## config.mk

```make
export PLATFORM = ihp-sg13g2
export DESIGN_NAME = fetch_sequencer
export DESIGN_NICKNAME = d
export VERILOG_FILES = /design/src/rtl/fetch_sequencer.sv
export SDC_FILE = /design/constraint.sdc
export NUM_CORES = 1
export LEC_CHECK = 0
export ABC_AREA = 1
export BUFFER_PORTS_ARGS = -buffer_cell sg13g2_buf_2
export CORE_MARGIN = 20
export CORE_UTILIZATION = 45
export DETAILED_ROUTE_END_ITERATION = 8
export GPL_TIMING_DRIVEN = 0
export MAX_ROUTING_LAYER = Metal4
export PLACE_DENSITY = 0.71
export SLEW_MARGIN = 20
export SYNTH_ARGS = -nofsm -noshare
export SYNTH_HDL_FRONTEND = slang
export SYNTH_SLANG_ARGS = --single-unit
```

## constraint.sdc

```tcl
create_clock -name clk -period 6.5 [get_ports clk]
set_input_delay 0.975 -clock clk [delete_from_list [all_inputs] [get_ports clk]]
set_output_delay 0.975 -clock clk [all_outputs]
set_load 0.05 [all_outputs]
```

## src/rtl/fetch_sequencer.sv

```systemverilog
// Instruction fetch sequencer: issues single-outstanding memory reads and
// buffers returned words in a small prefetch FIFO for the core.
module fetch_sequencer #(
  parameter int unsigned          WORD_SIZE = 32,
  parameter int unsigned          DEPTH     = 4,
  parameter logic [WORD_SIZE-1:0] RESET_PC  = '0
) (
  input  logic                 clk,
  input  logic                 rst,
  input  logic                 start,
  input  logic                 halt,
  input  logic                 redirect_valid,
  input  logic [WORD_SIZE-1:0] redirect_pc,
  output logic                 mem_req,
  output logic [WORD_SIZE-1:0] mem_addr,
  input  logic                 mem_ack,
  input  logic [WORD_SIZE-1:0] mem_rdata,
  output logic                 ins_valid,
  output logic [WORD_SIZE-1:0] ins_data,
  output logic [WORD_SIZE-1:0] ins_pc,
  input  logic                 ins_ready,
  output logic                 busy
);

  localparam int unsigned PW = $clog2(DEPTH);
  localparam int unsigned CW = PW + 1;

  typedef enum logic [1:0] {IDLE, FETCH, DRAIN} state_t;

  state_t               state_q, state_d;
  logic [WORD_SIZE-1:0] fetch_pc_q, fetch_pc_d;
  logic [WORD_SIZE-1:0] mem_addr_q, mem_addr_d;
  logic                 mem_req_q, mem_req_d;
  logic                 busy_q;
  logic [PW-1:0]        wr_ptr_q, wr_ptr_d, rd_ptr_q, rd_ptr_d;
  logic [CW-1:0]        count_q, count_d;
  logic [WORD_SIZE-1:0] data_q [DEPTH];
  logic [WORD_SIZE-1:0] pc_q   [DEPTH];

  logic ack_v, outstanding, push, pop, flush, issue;

  always_comb begin
    ack_v       = mem_ack && mem_req_q;
    outstanding = mem_req_q && !mem_ack;
    ins_valid   = (count_q != '0) && !redirect_valid;
    pop         = ins_valid && ins_ready;
    push        = ack_v && !redirect_valid && (state_q == FETCH);
    flush       = redirect_valid && (state_q != IDLE);

    state_d    = state_q;
    fetch_pc_d = fetch_pc_q;
    case (state_q)
      IDLE: begin
        if (redirect_valid)   fetch_pc_d = redirect_pc;
        else if (start)       state_d = FETCH;
      end
      FETCH: begin
        if (redirect_valid) begin
          fetch_pc_d = redirect_pc;
          state_d    = outstanding ? DRAIN : FETCH;
        end else begin
          if (push)                 fetch_pc_d = fetch_pc_q + 1'b1;
          if (halt && !outstanding) state_d = IDLE;
        end
      end
      DRAIN: begin
        if (redirect_valid) fetch_pc_d = redirect_pc;
        if (!outstanding)   state_d = FETCH;
      end
      default: state_d = IDLE;
    endcase

    if (flush) begin
      count_d  = '0;
      wr_ptr_d = '0;
      rd_ptr_d = '0;
    end else begin
      count_d  = count_q + CW'(push) - CW'(pop);
      wr_ptr_d = wr_ptr_q + PW'(push);
      rd_ptr_d = rd_ptr_q + PW'(pop);
    end

    // Issue decision uses post-update occupancy so a request can follow an ack or a pop directly.
    issue      = (state_d == FETCH) && !outstanding && !halt && (count_d < CW'(DEPTH));
    mem_req_d  = outstanding || issue;
    mem_addr_d = issue ? fetch_pc_d : mem_addr_q;
  end

  always_ff @(posedge clk or posedge rst) begin
    if (rst) begin
      state_q    <= IDLE;
      fetch_pc_q <= RESET_PC;
      mem_addr_q <= RESET_PC;
      mem_req_q  <= 1'b0;
      busy_q     <= 1'b0;
      wr_ptr_q   <= '0;
      rd_ptr_q   <= '0;
      count_q    <= '0;
      for (int unsigned i = 0; i < DEPTH; i++) begin
        data_q[i] <= '0;
        pc_q[i]   <= '0;
      end
    end else begin
      state_q    <= state_d;
      fetch_pc_q <= fetch_pc_d;
      mem_addr_q <= mem_addr_d;
      mem_req_q  <= mem_req_d;
      busy_q     <= (state_d != IDLE);
      wr_ptr_q   <= wr_ptr_d;
      rd_ptr_q   <= rd_ptr_d;
      count_q    <= count_d;
      if (push) begin
        data_q[wr_ptr_q] <= mem_rdata;
        pc_q[wr_ptr_q]   <= fetch_pc_q;
      end
    end
  end

  assign mem_req  = mem_req_q;
  assign mem_addr = mem_addr_q;
  assign busy     = busy_q;
  assign ins_data = data_q[rd_ptr_q];
  assign ins_pc   = pc_q[rd_ptr_q];

endmodule

```

==> results of run 1 <==
==> cell type report <==
| cell class | instances | area [um2] | share of cell area [%] |
|---|---|---|---|
| Buffer | 121 | 905 | 2.76 |
| Clock buffer | 58 | 2430 | 7.42 |
| Inverter | 103 | 575 | 1.75 |
| Multi-Input combinational cell | 1137 | 9920 | 30.2 |
| Sequential cell | 331 | 16200 | 49.4 |
| Timing Repair Buffer | 342 | 2790 | 8.49 |
==> critical path, stage by stage <==
cell and delay (ns):
buf_4 0.09, nor3_2 0.26, inv_1 0.22, nor2_1 0.24, buf_1 0.25, inv_1 0.11, xnor2_1 0.13, nor2_1 0.11
nand2_1 0.10, o21ai_1 0.07, xor2_1 0.13, nor2_1 0.09, inv_1 0.08, nand2_1 0.05, buf_1 0.16, inv_1 0.24
buf_1 0.19, buf_1 0.24, mux2_1 0.21
==> through the flow <==
stage	worst slack, ns	util, %
floorplan	2.50	-
global placement	1.21	48.7
detailed placement	2.35	50.8
CTS	2.68	54.9
global route	2.43	54.9
finish	2.75	54.9
==> layer usage <==
metal,part of all wire (%),GRT usage (%),routed length (um)
Metal4,3.9,0.292,2680
Metal5,0,-,0
Metal2,49,25.4,33700
Metal3,47,18.1,32800
==> sequential cells by signal (all words and copies together), names as in the netlist <==
signal      cells
mem_req         1
pc_q          128
mem_addr       32
data_q        128
count_q         3
fetch_pc_q     32
busy            1
wr_ptr_q        2
state_q         2
rd_ptr_q        2
==> final timing paths <==
path	start	to	slack [ns]
worst min register to register	data_q[103]	data_q[103]	0.29
worst min-delay path	data_q[103]	data_q[103]	0.29
worst max-delay path	redirect_valid	mem_addr[16]	2.75
worst max register to register	state_q[0]	mem_addr[16]	3.02
min in group asynchronous	rst	wr_ptr_q[1]	1.14
max in group asynchronous	rst	mem_addr[22]	4.58
==> cell usage in the layout, fill, tap and decap left out, types with 49 or more instances in the layout <==
cell      synthesis  layout
nand2_1         405     405
dfrbpq_1        331     331
nor2_1           97      97
buf_2             2     170
inv_1           102     101
buf_16            0      49
buf_1           117     291
a22oi_1          87      87
a21oi_1         207     207
o21ai_1         237     237
==> Yosys cell counts (all sizes together) <==
library cell and count:
nor4 2, xnor2 4, nand4 6, inv 103, mux2 25, xor2 2, and2 2, o21ai 237
nand3 29, nor2 100, nand2b 6, dfrbpq 331, nand2 406, nor3 16, a21oi 207, a22oi 87
a21o 2, nand3b 3, nor2b 3, buf 121
==> cell families after synthesis <==
kind of cell           Yosys count  synth area share (%)
multiplexers                    25                  1.64
buffers and inverters          224                  5.36
XOR/XNOR                         6                 0.315
AND/OR/NAND/NOR                573                  15.8
AO/OA/AOI/OAI                  533                  18.1
flip-flops                     331                  58.7
==> power by group <==
group	switching [mW]	internal [mW]	total [mW]
clock network	0.610	1.19	1.80
logic	1.59	0.606	2.20
registers	0.151	3.37	3.52
==> results.py, run 1 <==
metrics = {
    "outcome": {
        "status": "complete, no violations",
    },
    "drt": {
        "drt_iter0_drc": 795,
        "routedWlPerCell_um": 33.1,
        "drc_errors": 0,
        "vias": 13900,
        "wl_mm": 69.2,
        "antenna_left": 0,
        "drt_pass1_iterations": 4,
        "vias_per_cell": 6.64,
    },
    "yosys": {
        "synthDistinctLibCells": 28,
        "synthTopCellsByArea": "dfrbpq_1 (59%), nand2_1 (11%), o21ai_1 (7.8%), a21oi_1 (6.8%), a22oi_1 (3.4%)",
        "netlist_instances": 1692,
        "avgSynthCellArea_um2": 16.3,
        "ys_seq_area_share_pct": 58.7,
        "syn_area_um2": 27600,
        "ys_ff_latch": 331,
        "yosysTopAreaCell": "dfrbpq_1",
        "yosys_warnings": 1,
        "synth_nets": 1763,
        "synth_top_area_share_pct": 58.7,
    },
    "setup_path": {
        "cp-start-kind": "input port",
        "cp-end-kind": "flip-flop",
        "crit_required_ns": 6.70,
        "crit_path_max_fanout": 8,
        "reg2reg_depth": 21,
        "crit_arrival_ns": 3.95,
        "crit_type": "input port to flip-flop",
    },
    "placed_design": {
        "dp_hpwl_mm": 53.1,
        "gp_congestion": 0.661,
        "place_area_um2": 30400,
        "dp_cells": 2034,
        "portBuffers": 168,
    },
    "sta": {
        "finalCritPeriodShare_pct": 57.7,
        "setup_viol": 0,
        "clock_skew_ns": 0.00847,
        "hold_ws_ns": 0.287,
        "hold_viol": 0,
        "rsz0062_at_grt": "false",
        "finalMaxSlewViolations": 0,
        "fin_crit_ns": 3.75,
        "fin_tns_setup_ns": 0,
        "slew_headroom_pct": 84.1,
        "fanout_violations": 0,
        "fmax_mhz": 266,
        "worstMarginPinSlew_ns": 0.399,
    },
    "die": {
        "rows": 64,
        "coreArea_um2": 59800,
        "start_util_pct": 46.2,
        "ios": 170,
        "fp.dieH_um": 288,
        "die_width_um": 288,
        "die_area_um2": 82800,
        "tap_cells": 0,
    },
    "cts": {
        "cts.path.max_buffers": 3,
        "clk_latency_ns": 0.32,
        "holdBufCountCts": 0,
        "cts_buffers": 51,
        "cts.sinks": 331,
        "cts-htree-levels": 3,
        "cts_tree": "done",
        "cts-root-buf": "buf_8",
        "post_cts_resized": 0,
        "cts_setup_buffers": 0,
        "cts.clk_slew.worst_paths_ns": 0.03,
    },
    "power_and_ir_drop": {
        "powerDensity_nw_per_um2": 229,
        "ir_drop_v": 0.00390,
        "power_mw": 7.52,
        "p_leak_nw": 1890,
    },
    "layout": {
        "fin_nets": 2158,
        "synthToLayoutAreaGrowth_pct": 18.9,
        "drive_above_1_share_pct": 11.7,
        "fill_cells": 3247,
        "diodes": 0,
        "fin_cells": 2092,
        "final_area_um2": 32800,
    },
    "hold_path": {
        "hold_class": "flip-flop to flip-flop",
        "worstHoldPathCells": 2,
    },
    "job": {
        "drv_cap": 0,
    },
    "global_route": {
        "track_usage_pct": 14.9,
        "first_global_vias": 14400,
        "grt_max_degree": 9,
        "overflow": 0,
        "grt_antenna_before_repair": 0,
        "grt_pass1_wl_mm": 104,
    },
}
Note: power is estimated with default switching activity, not from simulation.
==> run 2: changes to the inputs <==
- PLACE_DENSITY: 0.71 -> 0.69
- clock period: 6.5 -> 3.8 ns (I/O delays scaled with it)
==> results.py, run 2 (same netlist as run 1, synthesis figures left out) <==
metrics = {
    "outcome": {
        "status": "complete, no violations",
    },
    "layout": {
        "fin_nets": 2159,
        "mostFrequentLayoutCell": "nand2_1",
        "synthToLayoutAreaGrowth_pct": 19.0,
        "drive_above_1_share_pct": 11.7,
        "diodes": 0,
        "reg_top3": "data_q x128, pc_q x128",
        "final_cell_mix": "nand2_1 (405), dfrbpq_1 (331), buf_1 (292), o21ai_1 (237), a21oi_1 (207)",
        "fill_cells": 3268,
        "final_area_um2": 32800,
    },
    "global_route": {
        "grt_pass1_wl_mm": 104,
        "track_usage_pct": 15.0,
        "first_global_vias": 14300,
        "overflow": 0,
        "grt_antenna_before_repair": 0,
        "grt_max_degree": 9,
    },
    "setup_path": {
        "critPathCapture": "mem_addr[10]",
        "crit_type": "flip-flop to flip-flop",
        "cp-start-kind": "flip-flop",
        "rr_endpoint": "mem_addr[10]",
        "ff2ff_setup_slack_ns": 0.37,
        "startpoint": "state_q[0]",
        "crit_arrival_ns": 3.63,
        "cp-end-kind": "flip-flop",
        "crit_path_max_fanout": 8,
        "timing.rr.start": "state_q[0]",
        "crit_required_ns": 3.99,
        "reg2reg_depth": 21,
    },
    "cts": {
        "holdBufCountCts": 0,
        "cts_tree": "done",
        "cts-root-buf": "buf_8",
        "cts_buffers": 51,
        "cts.clk_slew.worst_paths_ns": 0.03,
        "cts.sinks": 331,
        "clk_latency_ns": 0.33,
        "cts.path.max_buffers": 3,
        "cts-htree-levels": 3,
    },
    "die": {
        "die_area_um2": 82800,
        "rows": 64,
        "coreArea_um2": 59800,
        "start_util_pct": 46.2,
        "fp.dieH_um": 288,
        "ios": 170,
        "tap_cells": 0,
        "die_width_um": 288,
    },
    "sta": {
        "fanout_violations": 0,
        "finalCritPeriodShare_pct": 90.3,
        "finalMaxSlewViolations": 0,
        "worstMarginPinSlew_ns": 0.389,
        "clock_skew_ns": 0.0168,
        "fmax_mhz": 291,
        "setup_viol": 0,
        "fin_crit_ns": 3.43,
        "hold_viol": 0,
        "fin_tns_setup_ns": 0,
        "slew_headroom_pct": 84.5,
        "rsz0062_at_grt": "false",
    },
    "placed_design": {
        "gp_congestion": 0.667,
        "dp_hpwl_mm": 53.0,
        "portBuffers": 168,
        "place_area_um2": 30400,
    },
    "power_and_ir_drop": {
        "ir_drop_v": 0.00680,
        "p_leak_nw": 1880,
        "power_mw": 12.9,
        "powerDensity_nw_per_um2": 392,
    },
    "drt": {
        "antenna_left": 0,
        "wl_mm": 69.6,
        "drc_errors": 0,
        "routedWlPerCell_um": 33.3,
        "vias": 13900,
        "drt_pass1_iterations": 4,
        "vias_per_cell": 6.62,
        "drt_iter0_drc": 759,
    },
    "hold_path": {
        "hold_class": "flip-flop to flip-flop",
    },
    "job": {
        "drv_cap": 0,
    },
}
==> run 2: changes by cell type in the layout (fill, tap and decap cells not counted), sizes merged <==
cell  previous run  this run
buf            521       522
==> run 2: final cells by class <==
| class | count | area (um2) | share of cell area, % |
|---|---|---|---|
| timing repair buffer | 343 | 2790 | 8.51 |
| sequential | 331 | 16200 | 49.4 |
| multi-input combinational | 1137 | 9920 | 30.2 |
| inverter | 103 | 575 | 1.75 |
| buffer | 121 | 905 | 2.76 |
| clock buffer | 58 | 2430 | 7.41 |
==> run 2: stage by stage <==
step / util [%] / setup slack, ns / instances / hold slack (ns)
2_1_floorplan: - / 0.208 / 1692 / 0.268
3_3_place_gp: 48.7 / -1.09 / 1860 / 0.278
3_5_place_dp: 50.8 / 0.0799 / 2035 / 0.281
4_1_cts: 54.9 / 0.281 / 2093 / 0.289
5_1_grt: 54.9 / 0.0169 / 2093 / 0.299
6_report: 54.9 / 0.368 / 2093 / 0.288
==> run 2: routing by layer <==
metal / up-vias / GRT usage [%] / wire length (um)
Metal1: 6766 / - / -
Metal4: 0 / 0.365 / 3060
Metal3: 391 / 18.2 / 32800
Metal2: 6698 / 25.6 / 33700
Metal5: - / - / 0
==> run 2: repair_timing <==
action | 4_1_cts | 5_1_grt
setup endpoints to repair | 0 | 8
setup buffers | 0 | 0
gates resized for setup | 0 | 1
==> run 2: worst min-delay path by stage <==
| stage | start | endpoint | slack [ns] | cells after the start |
|---|---|---|---|---|
| floorplan | data_q[100] | data_q[100] | 0.27 | 2 |
| global placement | pc_q[126] | pc_q[126] | 0.28 | 2 |
| detailed placement | data_q[103] | data_q[103] | 0.28 | 2 |
| CTS | pc_q[108] | pc_q[108] | 0.29 | 2 |
| global route | data_q[123] | data_q[123] | 0.30 | 2 |
| finish | pc_q[102] | pc_q[102] | 0.29 | 2 |
==> run 2: worst max-delay path, cell delays in order, from the launching register on <==
cell and delay, ns:
dfrbpq_1 0.18, buf_8 0.08, inv_8 0.02, buf_1 0.15, nor3_2 0.26, inv_1 0.25
nor2_2 0.18, buf_1 0.24, inv_1 0.12, xnor2_1 0.13, nor2_1 0.11, nand2_1 0.09
o21ai_1 0.06, xor2_1 0.14, nor2_1 0.09, inv_1 0.07, nand2_1 0.05, buf_1 0.16
inv_1 0.25, buf_1 0.19, buf_1 0.25, mux2_1 0.22
==> run 2: power breakdown <==
group,total (mW),internal (mW),switching (mW)
Clock,3.10,2.04,1.06
Combinational,3.77,1.04,2.73
Sequential,6.02,5.76,0.258
==> run 3: changes to the inputs <==
- ABC_AREA: 1 -> unset
==> results.py, run 3 <==
metrics = {
    "layout": {
        "synthToLayoutAreaGrowth_pct": 17.8,
        "diodes": 0,
        "final_cell_mix": "dfrbpq_1 (331), mux2_1 (282), buf_1 (197), buf_2 (187), mux4_1 (64)",
        "fill_cells": 3034,
        "final_area_um2": 32700,
        "fin_nets": 1514,
        "drive_above_1_share_pct": 19.4,
        "fin_cells": 1448,
        "mostFrequentLayoutCell": "dfrbpq_1",
        "reg_top3": "data_q x128, pc_q x128",
        "fin_util_pct": 54.5,
    },
    "yosys": {
        "synth_top_area_share_pct": 58.4,
        "ys.flop_type": "dfrbpq_1",
        "synthMostInstantiatedCell": "dfrbpq_1",
        "synthTopCellsByArea": "dfrbpq_1 (58%), mux2_1 (18%), mux4_1 (8.8%), buf_1 (1.6%), o21ai_1 (1.5%)",
        "syn_area_um2": 27800,
        "synth_nets": 1158,
        "synthTopCellsByCount": "dfrbpq_1 (331), mux2_1 (282), mux4_1 (64)",
        "netlist_instances": 1087,
        "yosysTopAreaCell": "dfrbpq_1",
        "ys_ff_latch": 331,
        "synthDistinctLibCells": 37,
        "yosys_warnings": 1,
        "avgSynthCellArea_um2": 25.5,
        "ys_seq_area_share_pct": 58.4,
    },
    "setup_path": {
        "cp-start-kind": "flip-flop",
        "crit_type": "flip-flop to output port",
        "reg2reg_depth": 12,
        "crit_path_max_fanout": 8,
        "crit_required_ns": 3.23,
        "crit_arrival_ns": 2.32,
        "cp-end-kind": "output port",
    },
    "die": {
        "tap_cells": 0,
        "ios": 170,
        "rows": 64,
        "start_util_pct": 46.2,
        "coreArea_um2": 60000,
        "fp.dieH_um": 288,
        "die_width_um": 288,
        "die_area_um2": 83200,
    },
    "sta": {
        "fmax_mhz": 346,
        "worstMarginPinSlew_ns": 0.493,
        "fin_tns_setup_ns": 0,
        "clock_skew_ns": 0.0108,
        "slew_headroom_pct": 80.3,
        "fin_ws_ns": 0.910,
        "fanout_violations": 0,
        "finalCritPeriodShare_pct": 76.1,
        "setup_viol": 0,
        "fin_crit_ns": 2.89,
        "rsz0062_at_grt": "false",
        "hold_viol": 0,
        "finalMaxSlewViolations": 0,
    },
    "drt": {
        "wl_metal4_mm": 1.30,
        "drt_pass1_iterations": 5,
        "routedWlPerCell_um": 40.8,
        "wl_mm": 59.1,
        "antenna_left": 0,
        "drt_iter0_drc": 487,
        "drc_errors": 0,
        "highest_layer": "Metal4",
        "vias": 10100,
        "vias_per_cell": 6.98,
        "metal2Wirelength_mm": 30.5,
        "metal3_length_mm": 27.3,
    },
    "job": {
        "drv_cap": 0,
    },
    "cts": {
        "clk_latency_ns": 0.32,
        "cts.path.max_buffers": 3,
        "holdBufCountCts": 0,
        "cts_buffers": 51,
        "cts-htree-levels": 3,
        "cts_setup_buffers": 0,
        "cts.sinks": 331,
        "cts.clk_slew.worst_paths_ns": 0.03,
        "cts_tree": "done",
        "cts-root-buf": "buf_8",
        "post_cts_resized": 0,
    },
    "global_route": {
        "overflow": 0,
        "first_global_vias": 11200,
        "track_usage_pct": 12.6,
        "grt_max_degree": 9,
        "grt_antenna_before_repair": 0,
        "grt_pass1_wl_mm": 87.3,
    },
    "placed_design": {
        "place_area_um2": 30300,
        "dp_cells": 1390,
        "gp_congestion": 0.689,
        "place_ws_ns": 1.03,
        "dp_hpwl_mm": 45.5,
        "portBuffers": 168,
    },
    "power_and_ir_drop": {
        "power_frac_clock_pct": 23.2,
        "p_switching_mw": 3.50,
        "swShare_pct": 26.5,
        "ir_drop_v": 0.00441,
        "p_leak_nw": 1960,
        "p_int_mw": 9.71,
        "seqPwrFrac_pct": 47.6,
        "combPwrFrac_pct": 29.2,
        "powerDensity_nw_per_um2": 404,
    },
    "hold_path": {
        "worstHoldPathCells": 2,
        "hold_class": "flip-flop to flip-flop",
    },
    "outcome": {
        "status": "complete, no violations",
    },
}
-- run 3: metal layers --
layer	global-route usage (%)	up-vias
Metal2	22.1	4884
Metal4	0.138	0
Metal5	-	-
Metal1	-	5030
Metal3	15.1	199
-- run 3: final cells by class --
| class | instances | area [um2] | share of cell area, % |
|---|---|---|---|
| Multi-Input combinational cell | 636 | 10400 | 31.7 |
| Sequential cell | 331 | 16200 | 49.6 |
| Inverter | 19 | 107 | 0.327 |
| Buffer | 101 | 1060 | 3.25 |
| Clock buffer | 58 | 2430 | 7.45 |
| Timing Repair Buffer | 303 | 2500 | 7.66 |
-- run 3: power by group through the flow --
stage	registers, mW	clock network [mW]	logic (mW)
after global placement	6.37	0	3.79
final	6.29	3.07	3.86
after detailed placement	6.33	0	3.88
after CTS	6.29	3.09	3.91
after global routing	6.35	3.21	4.07
after floorplan	6.56	0	2.55
-- run 3: per-stage QoR --
stage | hold WS (ns) | total power [mW]
CTS | 0.286 | 13.3
detailed placement | 0.278 | 10.2
floorplan | 0.262 | 9.11
global placement | 0.273 | 10.2
global route | 0.299 | 13.6
finish | 0.286 | 13.2
-- run 3: worst max-delay path: stages (launching register included) --
cell and delay, ns:
dfrbpq_1 0.17, buf_1 0.07, buf_1 0.16, buf_1 0.31, buf_1 0.27, buf_1 0.43
mux4_1 0.41, buf_2 0.17
-- run 3: path summary, 6_finish.rpt --
check                            start              to  slack, ns
max                        rd_ptr_q[1]      ins_pc[15]       0.91
min                           pc_q[22]        pc_q[22]       0.29
max reg2reg                 state_q[1]    mem_addr[19]       1.37
min reg2reg                   pc_q[22]        pc_q[22]       0.29
max in group asynchronous          rst  fetch_pc_q[11]       1.91
min in group asynchronous          rst      data_q[69]       0.86
-- run 3: logic make-up after synthesis --
family	count (synthesis)	synth area share (%)
muxes	348	27.4
xor gates and xnor gates	8	0.418
DFF	331	58.4
AOI/OAI and AO/OA	91	3.34
and+or+nand+nor	189	6.27
buffers and inverters	120	4.20
